===== src/rtl/jtag_pkg.sv =====
// Shared TAP types: state encoding, opcode constants and the
// instruction-to-data-register decode used by the controller.
package jtag_pkg;

  // Standard 1149.1 state encoding (matches the usual debugger view)
  typedef enum logic [3:0] {
    EX2_DR = 4'h0,
    EX1_DR = 4'h1,
    SH_DR  = 4'h2,
    PA_DR  = 4'h3,
    SEL_IR = 4'h4,
    UPD_DR = 4'h5,
    CAP_DR = 4'h6,
    SEL_DR = 4'h7,
    EX2_IR = 4'h8,
    EX1_IR = 4'h9,
    SH_IR  = 4'hA,
    PA_IR  = 4'hB,
    RTI    = 4'hC,
    UPD_IR = 4'hD,
    CAP_IR = 4'hE,
    TLR    = 4'hF
  } tap_state_e;

  localparam int OP_IDCODE    = 1;
  localparam int OP_USER_BASE = 2;

  typedef enum logic [1:0] {
    DR_BYPASS = 2'd0,
    DR_IDCODE = 2'd1,
    DR_USER   = 2'd2
  } dr_kind_e;

  typedef struct packed {
    dr_kind_e   kind;
    logic [7:0] idx;
  } dr_sel_t;

  // Decode an instruction into the data register it routes to.
  // All-ones and every unassigned opcode fall back to BYPASS.
  function automatic dr_sel_t opcode_to_sel(input logic [31:0] op,
                                            input int ir_width,
                                            input int num_dr);
    dr_sel_t     sel;
    logic [31:0] all_ones;
    all_ones = (32'd1 << ir_width) - 32'd1;
    sel.kind = DR_BYPASS;
    sel.idx  = 8'd0;
    if (op == all_ones) begin
      sel.kind = DR_BYPASS;
    end else if (op == 32'(OP_IDCODE)) begin
      sel.kind = DR_IDCODE;
    end else if ((op >= 32'(OP_USER_BASE)) && (op < 32'(OP_USER_BASE + num_dr))) begin
      sel.kind = DR_USER;
      sel.idx  = 8'(op - 32'(OP_USER_BASE));
    end else begin
      sel.kind = DR_BYPASS;
    end
    return sel;
  endfunction

endpackage


===== src/rtl/jtag_tap_ctrl_if.sv =====
// Serial JTAG pins between a bus master (debugger) and the TAP slave.
interface jtag_tap_ctrl_if;
  logic tdi;
  logic tms;
  logic tdo;
  logic tdo_en;

  modport master_mp (output tdi, output tms, input tdo, input tdo_en);
  modport slave_mp  (input tdi, input tms, output tdo, output tdo_en);
endinterface


===== src/rtl/jtag_tap_fsm.sv =====
// 16-state TAP state machine; state register is the output.
module jtag_tap_fsm
  import jtag_pkg::*;
(
  input  logic       tck,
  input  logic       trst,
  input  logic       tms,
  output tap_state_e tap_state
);

  // Advance the TAP graph on every rising tck according to tms
  always_ff @(posedge tck or negedge trst) begin
    if (!trst) begin
      tap_state <= TLR;
    end else begin
      case (tap_state)
        TLR:     tap_state <= tms ? TLR    : RTI;
        RTI:     tap_state <= tms ? SEL_DR : RTI;
        SEL_DR:  tap_state <= tms ? SEL_IR : CAP_DR;
        CAP_DR:  tap_state <= tms ? EX1_DR : SH_DR;
        SH_DR:   tap_state <= tms ? EX1_DR : SH_DR;
        EX1_DR:  tap_state <= tms ? UPD_DR : PA_DR;
        PA_DR:   tap_state <= tms ? EX2_DR : PA_DR;
        EX2_DR:  tap_state <= tms ? UPD_DR : SH_DR;
        UPD_DR:  tap_state <= tms ? SEL_DR : RTI;
        SEL_IR:  tap_state <= tms ? TLR    : CAP_IR;
        CAP_IR:  tap_state <= tms ? EX1_IR : SH_IR;
        SH_IR:   tap_state <= tms ? EX1_IR : SH_IR;
        EX1_IR:  tap_state <= tms ? UPD_IR : PA_IR;
        PA_IR:   tap_state <= tms ? EX2_IR : PA_IR;
        EX2_IR:  tap_state <= tms ? UPD_IR : SH_IR;
        UPD_IR:  tap_state <= tms ? SEL_DR : RTI;
        default: tap_state <= TLR;
      endcase
    end
  end

endmodule


===== src/rtl/jtag_tap_ctrl.sv =====
// JTAG TAP controller: IR, BYPASS, IDCODE and NUM_DR user data registers
// with parallel capture/update ports for on-chip test logic.
module jtag_tap_ctrl
  import jtag_pkg::*;
#(
  parameter int          IR_WIDTH   = 4,
  parameter int          DR_WIDTH   = 16,
  parameter int          NUM_DR     = 2,
  parameter logic [31:0] IDCODE_VAL = 32'h1000_0001
) (
  input  logic                       tck,
  input  logic                       trst,
  jtag_tap_ctrl_if.slave_mp          jtag,
  output tap_state_e                 tap_state,
  output logic [IR_WIDTH-1:0]        ir_q,
  input  logic [NUM_DR*DR_WIDTH-1:0] dr_capture,
  output logic [NUM_DR*DR_WIDTH-1:0] dr_update,
  output logic [NUM_DR-1:0]          dr_update_stb
);

  localparam logic [IR_WIDTH-1:0] IR_IDCODE  = IR_WIDTH'(OP_IDCODE);
  localparam logic [IR_WIDTH-1:0] IR_CAPTURE = IR_WIDTH'(2'b01);

  dr_sel_t             sel_s;
  logic [DR_WIDTH-1:0] cap_slice_s;
  logic                dr_lsb_s;
  logic                upd_entry_s;
  logic                tlr_entry_s;

  logic [IR_WIDTH-1:0] ir_shift_r;
  logic                bypass_r;
  logic [31:0]         idcode_r;
  logic [DR_WIDTH-1:0] user_r;
  logic                tdo_r;
  logic                tdo_en_r;

  jtag_tap_fsm u_fsm (
    .tck       (tck),
    .trst      (trst),
    .tms       (jtag.tms),
    .tap_state (tap_state)
  );

  assign sel_s = opcode_to_sel(32'(ir_q), IR_WIDTH, NUM_DR);

  // Update commits on the edge that enters UPD_DR so the strobe spans that state
  assign upd_entry_s = ((tap_state == EX1_DR) || (tap_state == EX2_DR)) && jtag.tms;
  // Entering TLR from SEL_IR: IDCODE is visible as soon as TLR is
  assign tlr_entry_s = (tap_state == SEL_IR) && jtag.tms;

  // Pick the dr_capture slice belonging to the selected user register
  always_comb begin
    cap_slice_s = '0;
    for (int i = 0; i < NUM_DR; i++) begin
      if (sel_s.idx == 8'(i)) begin
        cap_slice_s = dr_capture[i*DR_WIDTH +: DR_WIDTH];
      end else begin
        cap_slice_s = cap_slice_s;
      end
    end
  end

  // Serial output bit of the currently selected data register
  always_comb begin
    case (sel_s.kind)
      DR_BYPASS: dr_lsb_s = bypass_r;
      DR_IDCODE: dr_lsb_s = idcode_r[0];
      DR_USER:   dr_lsb_s = user_r[0];
      default:   dr_lsb_s = bypass_r;
    endcase
  end

  // Instruction shift register and active instruction
  always_ff @(posedge tck or negedge trst) begin
    if (!trst) begin
      ir_shift_r <= '0;
      ir_q       <= IR_IDCODE;
    end else begin
      case (tap_state)
        CAP_IR:  ir_shift_r <= IR_CAPTURE;
        SH_IR:   ir_shift_r <= {jtag.tdi, ir_shift_r[IR_WIDTH-1:1]};
        default: ir_shift_r <= ir_shift_r;
      endcase
      if (tap_state == UPD_IR) begin
        ir_q <= ir_shift_r;
      end else if ((tap_state == TLR) || tlr_entry_s) begin
        ir_q <= IR_IDCODE;
      end else begin
        ir_q <= ir_q;
      end
    end
  end

  // Data shift registers: capture into and shift only the selected one
  always_ff @(posedge tck or negedge trst) begin
    if (!trst) begin
      bypass_r <= 1'b0;
      idcode_r <= 32'h0;
      user_r   <= '0;
    end else begin
      case (tap_state)
        CAP_DR: begin
          case (sel_s.kind)
            DR_IDCODE: idcode_r <= IDCODE_VAL;
            DR_USER:   user_r   <= cap_slice_s;
            default:   bypass_r <= 1'b0;
          endcase
        end
        SH_DR: begin
          case (sel_s.kind)
            DR_IDCODE: idcode_r <= {jtag.tdi, idcode_r[31:1]};
            DR_USER:   user_r   <= (user_r >> 1) | (DR_WIDTH'(jtag.tdi) << (DR_WIDTH - 1));
            default:   bypass_r <= jtag.tdi;
          endcase
        end
        default: begin
          bypass_r <= bypass_r;
          idcode_r <= idcode_r;
          user_r   <= user_r;
        end
      endcase
    end
  end

  // Parallel update of the selected user slice plus its one-cycle strobe
  always_ff @(posedge tck or negedge trst) begin
    if (!trst) begin
      dr_update     <= '0;
      dr_update_stb <= '0;
    end else begin
      dr_update_stb <= '0;
      if (upd_entry_s && (sel_s.kind == DR_USER)) begin
        for (int i = 0; i < NUM_DR; i++) begin
          if (sel_s.idx == 8'(i)) begin
            dr_update[i*DR_WIDTH +: DR_WIDTH] <= user_r;
            dr_update_stb[i]                  <= 1'b1;
          end
        end
      end
    end
  end

  // tdo/tdo_en launch on the falling edge so the debugger samples mid-bit
  always_ff @(negedge tck or negedge trst) begin
    if (!trst) begin
      tdo_r    <= 1'b0;
      tdo_en_r <= 1'b0;
    end else begin
      case (tap_state)
        SH_DR: begin
          tdo_r    <= dr_lsb_s;
          tdo_en_r <= 1'b1;
        end
        SH_IR: begin
          tdo_r    <= ir_shift_r[0];
          tdo_en_r <= 1'b1;
        end
        default: begin
          tdo_r    <= 1'b0;
          tdo_en_r <= 1'b0;
        end
      endcase
    end
  end

  assign jtag.tdo    = tdo_r;
  assign jtag.tdo_en = tdo_en_r;

endmodule

===== src/flat_wrapper.sv =====
// flat-port wrapper written by rule: the top's interface ports become plain ports
module jtag_tap_ctrl_flat import jtag_pkg::*;
#(
  parameter int          IR_WIDTH   = 4,
  parameter int          DR_WIDTH   = 16,
  parameter int          NUM_DR     = 2,
  parameter logic [31:0] IDCODE_VAL = 32'h1000_0001
)
  (tck, trst, tap_state, ir_q, dr_capture, dr_update, dr_update_stb, jtag_tdi, jtag_tms, jtag_tdo, jtag_tdo_en);
  jtag_tap_ctrl_if jtag_i ();
  input  logic tck;
  input  logic trst;
  output tap_state_e tap_state;
  output logic [IR_WIDTH-1:0] ir_q;
  input  logic [NUM_DR*DR_WIDTH-1:0] dr_capture;
  output logic [NUM_DR*DR_WIDTH-1:0] dr_update;
  output logic [NUM_DR-1:0] dr_update_stb;
  input wire logic [$bits(jtag_i.tdi)-1:0] jtag_tdi;
  input wire logic [$bits(jtag_i.tms)-1:0] jtag_tms;
  output wire logic [$bits(jtag_i.tdo)-1:0] jtag_tdo;
  output wire logic [$bits(jtag_i.tdo_en)-1:0] jtag_tdo_en;
  assign jtag_i.tdi = jtag_tdi;
  assign jtag_i.tms = jtag_tms;
  assign jtag_tdo = jtag_i.tdo;
  assign jtag_tdo_en = jtag_i.tdo_en;
  jtag_tap_ctrl #(.IR_WIDTH(IR_WIDTH), .DR_WIDTH(DR_WIDTH), .NUM_DR(NUM_DR), .IDCODE_VAL(IDCODE_VAL)) u_core (.tck(tck), .trst(trst), .jtag(jtag_i), .tap_state(tap_state), .ir_q(ir_q), .dr_capture(dr_capture), .dr_update(dr_update), .dr_update_stb(dr_update_stb));
endmodule

===== config.mk =====
export PLATFORM = ihp-sg13g2
export DESIGN_NAME = jtag_tap_ctrl_flat
export DESIGN_NICKNAME = d
export VERILOG_FILES = /design/src/rtl/jtag_pkg.sv /design/src/rtl/jtag_tap_ctrl_if.sv /design/src/rtl/jtag_tap_fsm.sv /design/src/rtl/jtag_tap_ctrl.sv /design/src/flat_wrapper.sv
export SDC_FILE = /design/constraint.sdc
export NUM_CORES = 1
export LEC_CHECK = 0
export BUFFER_PORTS_ARGS = -buffer_cell sg13g2_buf_2
export CORE_MARGIN = 25
export CORE_UTILIZATION = 55
export CTS_CLUSTER_SIZE = 6
export DETAILED_ROUTE_END_ITERATION = 8
export GPL_TIMING_DRIVEN = 0
export MAX_ROUTING_LAYER = Metal4
export PLACE_DENSITY = 0.82
export RECOVER_POWER = 25
export SLEW_MARGIN = 20
export SYNTH_ARGS = -nofsm -noshare
export SYNTH_HDL_FRONTEND = slang
export SYNTH_HIERARCHICAL = 1
export SYNTH_SLANG_ARGS = --single-unit

===== constraint.sdc =====
create_clock -name tck -period 1.4 [get_ports tck]
set_input_delay 0.28 -clock tck [delete_from_list [all_inputs] [get_ports tck]]
set_output_delay 0.28 -clock tck [all_outputs]
set_load 0.01 [all_outputs]

# Word-level counts from Yosys, hierarchy flattened
# Index checks and enable logic that the tools add are counted.
classes:
  order_cmp: 2
  addsub: 1
  n_reduce_logical: 21
  n_eq_ne: 26
  bitwise_logic: 1
  muxes: 39
op_table:
  columns: ["cell", "n"]
  rows:
  - ["16-bit two-way mux", 4]
  - ["32-bit two-way mux", 2]
  - ["32-bit case mux with 2 select lines", 1]
  - ["4-bit case mux with 12 select lines", 1]
  - ["4-bit equality test, second input constant", 9]
  - ["16-bit case mux with 2 select lines", 1]
  - ["8-bit two-way mux", 3]
  - ["2-bit two-way mux", 10]
  - ["4-bit by 3-bit equality test with 1-bit output, second input constant", 4]
  - ["15-bit by 16-bit OR with 16-bit output", 1]
  - ["3-bit two-way mux", 4]
  - ["4-bit two-way mux", 3]
  - ["3-bit AND reduction", 3]
  - ["4-bit by 1-bit equality test with 1-bit output, second input constant", 2]
  - ["4-bit by 2-bit equality test with 1-bit output, second input constant", 2]
  - ["8-bit by 1-bit equality test with 1-bit output, second input constant", 1]
  - ["8-bit zero test", 1]
  - ["4-bit case mux with 2 select lines", 1]
  - ["2-bit OR reduction", 4]
  - ["1-bit two-way mux", 6]
  - ["2-bit by 1-bit != test with 1-bit output, second input constant", 3]
  - ["2-bit != test, second input constant", 3]
  - ["1-bit case mux with 2 select lines", 3]
  - ["2-bit nonzero test", 3]
  - ["10 further kinds", 15]
word_totals:
  ff_bits: 97
  word_cells: 101
  output_inout_bits: 44

# Depth between registers and ports, before layout
# Gate-level depths: netlist of run 1.
depth:
  ltp_word: 10
  depth_mapped: 8
  ltp_nobuf: 5

# By module
# The synthesis of run 1 kept the hierarchy.
by_module_without_submodules:
  columns: ["module", "seq_area_each_um2", "cells_per_inst", "area_per_inst_um2", "instances"]
  rows:
  - ["jtag_tap_ctrl", 4556.0, 383, 7627.7, 1]
  - ["jtag_tap_fsm", 196.0, 22, 352.0, 1]

==> key figures, run 1 <==
Global route
  – Vias in the first global route: 3787
  – Routing usage on Metal4: 0.000782
  – Tot GR Track Use: 0.113
  – First-pass GRT wire length: 26500 um
  – Largest net degree at the start of global routing: 17
  – Metal3 usage: 0.123
  – Initial antenna violation count: 0
  – GRT Max-Usage Layer: Metal2
  – Gr ovfl total: 0
  – Routing usage on Metal2: 0.212

Die
  – Initial Util: 0.567
  – # rows: 31
  – Die area: 29100 sq um
  – Die Ht: 170 um
  – Boundary pin count: 80
  – Core area: 14100 sq um
  – Tap Count: 0
  – Die X-Extent: 170 um

Timing
  – Worst-margin pin slew: 0.240 ns
  – RSZ-0062 raised after global routing: yes
  – Worst rel slew slack: 0.904
  – Fin. max-slew vios: 0
  – Setup ws final: -0.189 ns
  – Fin Clk Skew: 0.0102 ns
  – Hold_ws: 0.138 ns
  – Total negative slack: -0.705 ns
  – Final setup violation count: 6
  – Final number of hold-violating endpoints: 0
  – Max-fanout violation count: 1

Drt
  – DR WL Metal3: 7430 um
  – DR iter-0 viols: 257
  – Initial DRT Pass Iterations: 4
  – WL Metal4: 842 um
  – DRT antenna net count: 0
  – Final WL: 17400 um
  – Via count: 3767
  – Post-DR wirelength/cell: 29.5 um
  – Metal2 WL: 9180 um
  – Vias per cell: 6.37
  – Drt drc: 0

Worst setup path
  – Crit path max-delay family: flip-flops
  – CP max-delay cell: dfrbpq_1
  – Crit Path Class: register to output pin
  – Critical Path Source Type: register
  – Worst path bufs/invs: 1
  – Critical Path AT: 1.31 ns
  – Worst EP required: 1.12 ns
  – CP peak stage delay: 0.18 ns
  – Crit-path max FO: 1
  – Nature of the critical path endpoint: output pin
  – CP Cell Sequence: buf_2

Finish
  – Diodes inserted: 0
  – Share of layout cells above drive strength 1: 0.254
  – Fillcell total: 595
  – Nets: 614
  – Post-layout util: 0.721
  – Area Overhead vs Synth: 27.0%

Yosys
  – Syn_nets: 441
  – Syn Area/Cell: 19.7 sq um
  – Yosys cell types: 29
  – Synth Cell Area: 7980 sq um
  – Synth Register Bits: 97
  – Number of synthesis warnings: 5
  – Sequential area share after synthesis: 0.596
  – Gate Count Post-Synth: 405

Status
  – Failing checks: fanout limit, setup timing
  – Outcome: complete, but fails checks

Power and ir drop
  – Pwr Total: 9.04 mW
  – Sw Ratio: 0.248
  – Sequential Power Share: 0.539
  – Pwr/cell area: 892 nW/um^2
  – Psw: 2.24 mW
  – Pint: 6.80 mW
  – Clock share of power: 0.180
  – Combinational fraction of design power: 0.281
  – P_leak: 327 nW
  – VDD IR max: 18.1 mV

Clocking
  – Clock sinks: 97
  – H-tree depth: 4
  – CTS tree: built
  – Inserted Clock Buffers: 17
  – Clk root buf: buf_4
  – Clock Latency Late Sink: 0.34 ns
  – Maximum root-to-sink buffer count: 2
  – CTS clk-pin slew, worst paths: 0.04 ns

Placement
  – # port buffers: 79
  – Detail Placement HPWL: 12700 um
  – Dpl ws: -0.557 ns
  – Final GP Congestion: 0.680

Job
  – Max cap viols: 0

Worst hold path
  – Min-Delay Path Class: input pin to register
-- per-stage QoR --
step,instances,instance area (sq um)
final,591,10100
after global routing,591,10100
after CTS,585,10000
after detailed placement,529,9110
after global placement,484,8790
after floorplan,405,8070
-- power groups by stage --
stage,Clock (mW),Combinational (mW),Sequential (mW)
final,1.63,2.54,4.87
after global routing,1.76,2.74,4.92
after CTS,1.64,2.36,4.86
after detailed placement,0.00847,1.92,4.92
after global placement,0.00847,1.74,4.89
after floorplan,0.00847,1.22,4.85
-- final cells by class --
class	instances	area (sq um)	share of cell area
clock inverter	17	92.5	0.00913
buffer	25	343	0.0338
clock buffer	17	392	0.0387
inverter	14	96.2	0.00949
timing repair buffer	156	1580	0.156
multi-input combinational	265	2870	0.284
sequential	97	4760	0.470
-- cell usage in the layout (no fill, tap or decap) --
master	netlist	layout
a21o_1	1	1
a21oi_1	8	8
a221oi_1	17	17
a22oi_1	1	1
and2_1	1	1
and3_1	16	16
and4_1	2	2
buf_1	22	68
buf_16	1	6
buf_2	1	90
buf_4	2	8
buf_8	2	26
dfrbpq_1	97	91
dfrbpq_2	0	6
inv_1	15	26
inv_2	0	2
inv_4	0	3
mux2_1	36	36
nand2_1	37	36
nand2_2	1	2
nand2b_1	51	51
nand3_1	2	2
nand3b_1	2	2
nor2_1	3	2
nor2_2	2	3
nor2b_1	4	3
nor2b_2	1	2
nor3_1	5	4
nor3_2	0	1
nor4_1	1	1
nor4_2	1	1
o21ai_1	71	71
or2_1	2	2
-- cells in the mapped netlist, drive strengths merged --
cell type / n / area share
buf: 28 / 0.036
o21ai: 71 / 0.081
nor3: 5 / 0.0057
a221oi: 17 / 0.031
and2: 1 / 0.0011
nand2: 38 / 0.035
and3: 16 / 0.025
a21o: 1 / 0.0016
a21oi: 8 / 0.0091
nor2b: 5 / 0.0061
nand3: 2 / 0.0023
and4: 2 / 0.0036
dfrbpq: 97 / 0.60
a22oi: 1 / 0.0014
inv: 15 / 0.010
nor4: 2 / 0.0041
nand3b: 2 / 0.0032
mux2: 36 / 0.082
nor2: 5 / 0.0055
nand2b: 51 / 0.058
or2: 2 / 0.0023
-- path summary, 6_finish.rpt --
| path | depth (start not counted) | start | slack, ns | end |
|---|---|---|---|---|
| worst max register to register | 6 | u_core/ir_q[2]$_DFFE_PN0P_ | -0.14 | u_core/jtag.tdo$_DFF_NN0_ |
| worst min register to register | 2 | u_core/idcode_r[4]$_DFFE_PN0P_ | 0.29 | u_core/idcode_r[4]$_DFFE_PN0P_ |
| min in group asynchronous | 3 | trst | 0.47 | u_core/user_r[1]$_DFFE_PN0P_ |
| worst min-delay path | 2 | jtag_tms | 0.14 | u_core/u_fsm/tap_state[0]$_DFF_PN1_ |
| worst max-delay path | 1 | u_core/jtag.tdo_en$_DFF_NN0_ | -0.19 | jtag_tdo_en |
| max in group asynchronous | 4 | trst | -0.11 | u_core/jtag.tdo$_DFF_NN0_ |
-- routing by layer --
metal / up-vias / share of wire
Metal2: 1771 / 0.53
Metal1: 1846 / -
Metal3: 150 / 0.43
Metal4: 0 / 0.048
Metal5: - / 0
-- what timing repair did --
item / in CTS / in global routing
gates cloned: 0 / 0
resized for setup: 47 / 29
endpoints found under the setup margin: 85 / 81
hold buffers: 0 / 0
pin swaps: 6 / 8
setup buffers: 25 / 13
-- cells by family after synthesis --
logic type	Yosys count	synth area share
flip-flops	97	0.596
AO/OA/AOI/OAI	98	0.124
AND/OR/NAND/NOR	131	0.152
multiplexers	36	0.0819
buffers and inverters	43	0.0466
-- registers in the layout, indices dropped and copies added (netlist names), 2 cells and up --
signal                  count
u_core/dr_update           32
u_core/idcode_r            32
u_core/user_r              16
u_core/ir_q                 4
u_core/ir_shift_r           4
u_core/u_fsm/tap_state      4
u_core/dr_update_stb        2
(Power assumes the default switching activity.)
==> run 2: changes to the inputs <==
--- a/config.mk
+++ b/config.mk
@@ -6,7 +6,7 @@
 export NUM_CORES = 1
 export LEC_CHECK = 0
 export BUFFER_PORTS_ARGS = -buffer_cell sg13g2_buf_2
-export CORE_MARGIN = 25
+export CORE_MARGIN = 20
 export CORE_UTILIZATION = 55
 export CTS_CLUSTER_SIZE = 6
 export DETAILED_ROUTE_END_ITERATION = 8
==> constraint.sdc (replaced) <==
create_clock -name tck -period 1.6 [get_ports tck]
set_input_delay 0.32 -clock tck [delete_from_list [all_inputs] [get_ports tck]]
set_output_delay 0.32 -clock tck [all_outputs]
set_load 0.01 [all_outputs]
==> key figures, run 2 (synthesis gave the netlist of run 1 again) <==
Timing
  – Worst rel slew slack: 0.890 (-0.0140)
  – Setup ws final: -0.122 ns (+0.0679 ns)
  – Fin Clk Skew: 0.0101 ns (-0.000107 ns)
  – Fin. max-slew vios: 0 (unchanged)
  – Final setup violation count: 6 (unchanged)
  – Total negative slack: -0.342 ns (+0.363 ns)
  – Max-fanout violation count: 1 (unchanged)
  – Final number of hold-violating endpoints: 0 (unchanged)
  – RSZ-0062 raised after global routing: yes
  – Worst-margin pin slew: 0.275 ns (+0.0351 ns)

Power and ir drop
  – Clock share of power: 0.184 (+0.004)
  – P_leak: 334 nW (+2.1%)
  – Pwr Total: 7.69 mW (-15%)
  – Combinational fraction of design power: 0.263 (-0.018)
  – VDD IR max: 8.19 mV (-55%)
  – Pint: 5.79 mW (-15%)
  – Sw Ratio: 0.247 (-0.000834)
  – Sequential Power Share: 0.552 (+0.013)
  – Psw: 1.90 mW (-15%)
  – Pwr/cell area: 781 nW/um^2 (-12%)

Finish
  – Share of layout cells above drive strength 1: 0.224 (-0.0295)
  – Diodes inserted: 0 (unchanged)
  – Area Overhead vs Synth: 23.4%
  – Nets: 607 (-1.1%)
  – Top flop regs: u_core/dr_update: 32 flops, u_core/idcode_r: 32 flops, u_core/user_r: 16 flops
  – Final instance area: 9850 sq um (-2.8%)
  – Most frequent cells in the layout: dfrbpq_1 (93), buf_2 (86), buf_1 (75)
  – Fillcell total: 632 (+6.2%)
  – Commonest non-fill, non-tap cell in the layout: dfrbpq_1

Clocking
  – H-tree depth: 4 (unchanged)
  – CTS clk-pin slew, worst paths: 0.03 ns (about the same)
  – Clock sinks: 97 (unchanged)
  – Maximum root-to-sink buffer count: 2 (unchanged)
  – Clk root buf: buf_4
  – Inserted Clock Buffers: 17 (unchanged)
  – CTS tree: built
  – Hold_buf cts: 0 (unchanged)
  – Clock Latency Late Sink: 0.33 ns (about the same)

Die
  – # rows: 31 (unchanged)
  – Core area: 14100 sq um (unchanged)
  – Tap Count: 0 (unchanged)
  – Die area: 25700 sq um (-11%)
  – Initial Util: 0.567 (unchanged)
  – Die X-Extent: 160 um (-5.9%)
  – Boundary pin count: 80 (unchanged)
  – Die Ht: 160 um (-5.9%)

Global route
  – Tot GR Track Use: 0.120 (+0.00698)
  – Vias in the first global route: 3635 (-4.0%)
  – Gr ovfl total: 0 (unchanged)
  – First-pass GRT wire length: 25400 um (-4.2%)
  – Largest net degree at the start of global routing: 17 (unchanged)
  – Initial antenna violation count: 0 (unchanged)

Worst hold path
  – Min-Delay Path Class: input pin to register

Worst setup path
  – Crit-path max FO: 1 (unchanged)
  – Critical Path Source Type: register
  – CP max-delay cell: dfrbpq_1
  – Worst path bufs/invs: 1 (unchanged)
  – CP peak stage delay: 0.19 ns (about the same)
  – Critical Path AT: 1.40 ns (+0.09 ns)
  – Crit Path Class: register to output pin
  – CP Cell Sequence: buf_2
  – Nature of the critical path endpoint: output pin
  – Worst EP required: 1.28 ns (+0.16 ns)
  – Crit path max-delay family: flip-flops

Status
  – Outcome: complete, but fails checks
  – Failing checks: fanout limit, setup timing

Drt
  – Final WL: 16500 um (-5.2%)
  – Initial DRT Pass Iterations: 4 (unchanged)
  – Post-DR wirelength/cell: 28.3 um (-4.1%)
  – Vias per cell: 6.30 (-1.1%)
  – Drt drc: 0 (unchanged)
  – Via count: 3681 (-2.3%)
  – DRT antenna net count: 0 (unchanged)
  – DR iter-0 viols: 342 (+33%)

Placement
  – Detail Placement HPWL: 12400 um (-2.9%)
  – Placed standard-cell area: 9110 sq um (unchanged)
  – Final GP Congestion: 0.654 (-3.8%)
  – # port buffers: 79 (unchanged)
  – Dpl ws: -0.447 ns (+0.110 ns)

Job
  – Max cap viols: 0 (unchanged)
-- run 2: cell types whose count changed in the layout (fill, tap and decap cells not counted), moves of 2 or more --
cell      change
buf_1         +7
buf_16        -3
buf_4         -2
dfrbpq_1      +2
dfrbpq_2      -2
buf_8         -5
buf_2         -4
-- run 2: final timing paths --
kind | slack (ns) | depth (start not counted) | end | start
worst max-delay path | -0.12 | 1 | jtag_tdo | u_core/jtag.tdo$_DFF_NN0_
worst min-delay path | 0.18 | 2 | u_core/u_fsm/tap_state[2]$_DFF_PN1_ | jtag_tms
worst max register to register | -0.06 | 6 | u_core/jtag.tdo$_DFF_NN0_ | u_core/ir_q[2]$_DFFE_PN0P_
worst min register to register | 0.28 | 2 | u_core/idcode_r[11]$_DFFE_PN0P_ | u_core/idcode_r[11]$_DFFE_PN0P_
max in group asynchronous | -0.02 | 4 | u_core/jtag.tdo_en$_DFF_NN0_ | trst
min in group asynchronous | 0.47 | 3 | u_core/user_r[1]$_DFFE_PN0P_ | trst
-- run 2: worst register-to-register path, delay by kind of cell, from the launching register on --
family          cells  stage delay [ns]
buf+inv             3             0.23
simple gates        2             0.16
compound gates      1             0.13
flops               1             0.20
-- run 2: stage by stage --
stage,util,hold slack [ns],instances
2_1_floorplan,-,0.263,405
3_3_place_gp,0.625,0.271,484
3_5_place_dp,0.648,0.277,529
4_1_cts,0.695,0.173,571
5_1_grt,0.700,0.181,584
6_report,0.700,0.184,584
-- run 2: timing repair --
| action | in CTS | in global routing |
|---|---|---|
| pin swaps | 3 | 5 |
| setup endpoints to repair | 38 | 31 |
| hold endpoints to repair | 0 | 0 |
| resized for setup | 25 | 11 |
| setup buffers | 10 | 15 |
-- run 2: area by class of cell --
cell class              instances  area, sq um  area share
inverters                      14         90.7     0.00921
clock buffers                  17          392      0.0398
multi-input cells             265         2860       0.291
clock inverters                17         92.5     0.00940
plain buffers                  25          307      0.0311
repair buffers                149         1340       0.137
flip-flops and latches         97         4760       0.483
-- run 2: power by group through the flow --
stage,clock network [mW],logic (mW),registers [mW]
after floorplan,0.00742,1.07,4.24
after global routing,1.53,2.19,4.29
final,1.42,2.02,4.25
after global placement,0.00742,1.52,4.28
after detailed placement,0.00742,1.69,4.30
after CTS,1.44,1.96,4.25
-- run 2: routing by layer --
| layer | track usage | wire length (um) |
|---|---|---|
| Metal5 | - | 0 |
| Metal4 | 0.00211 | 771 |
| Metal3 | 0.126 | 7090 |
| Metal2 | 0.229 | 8680 |
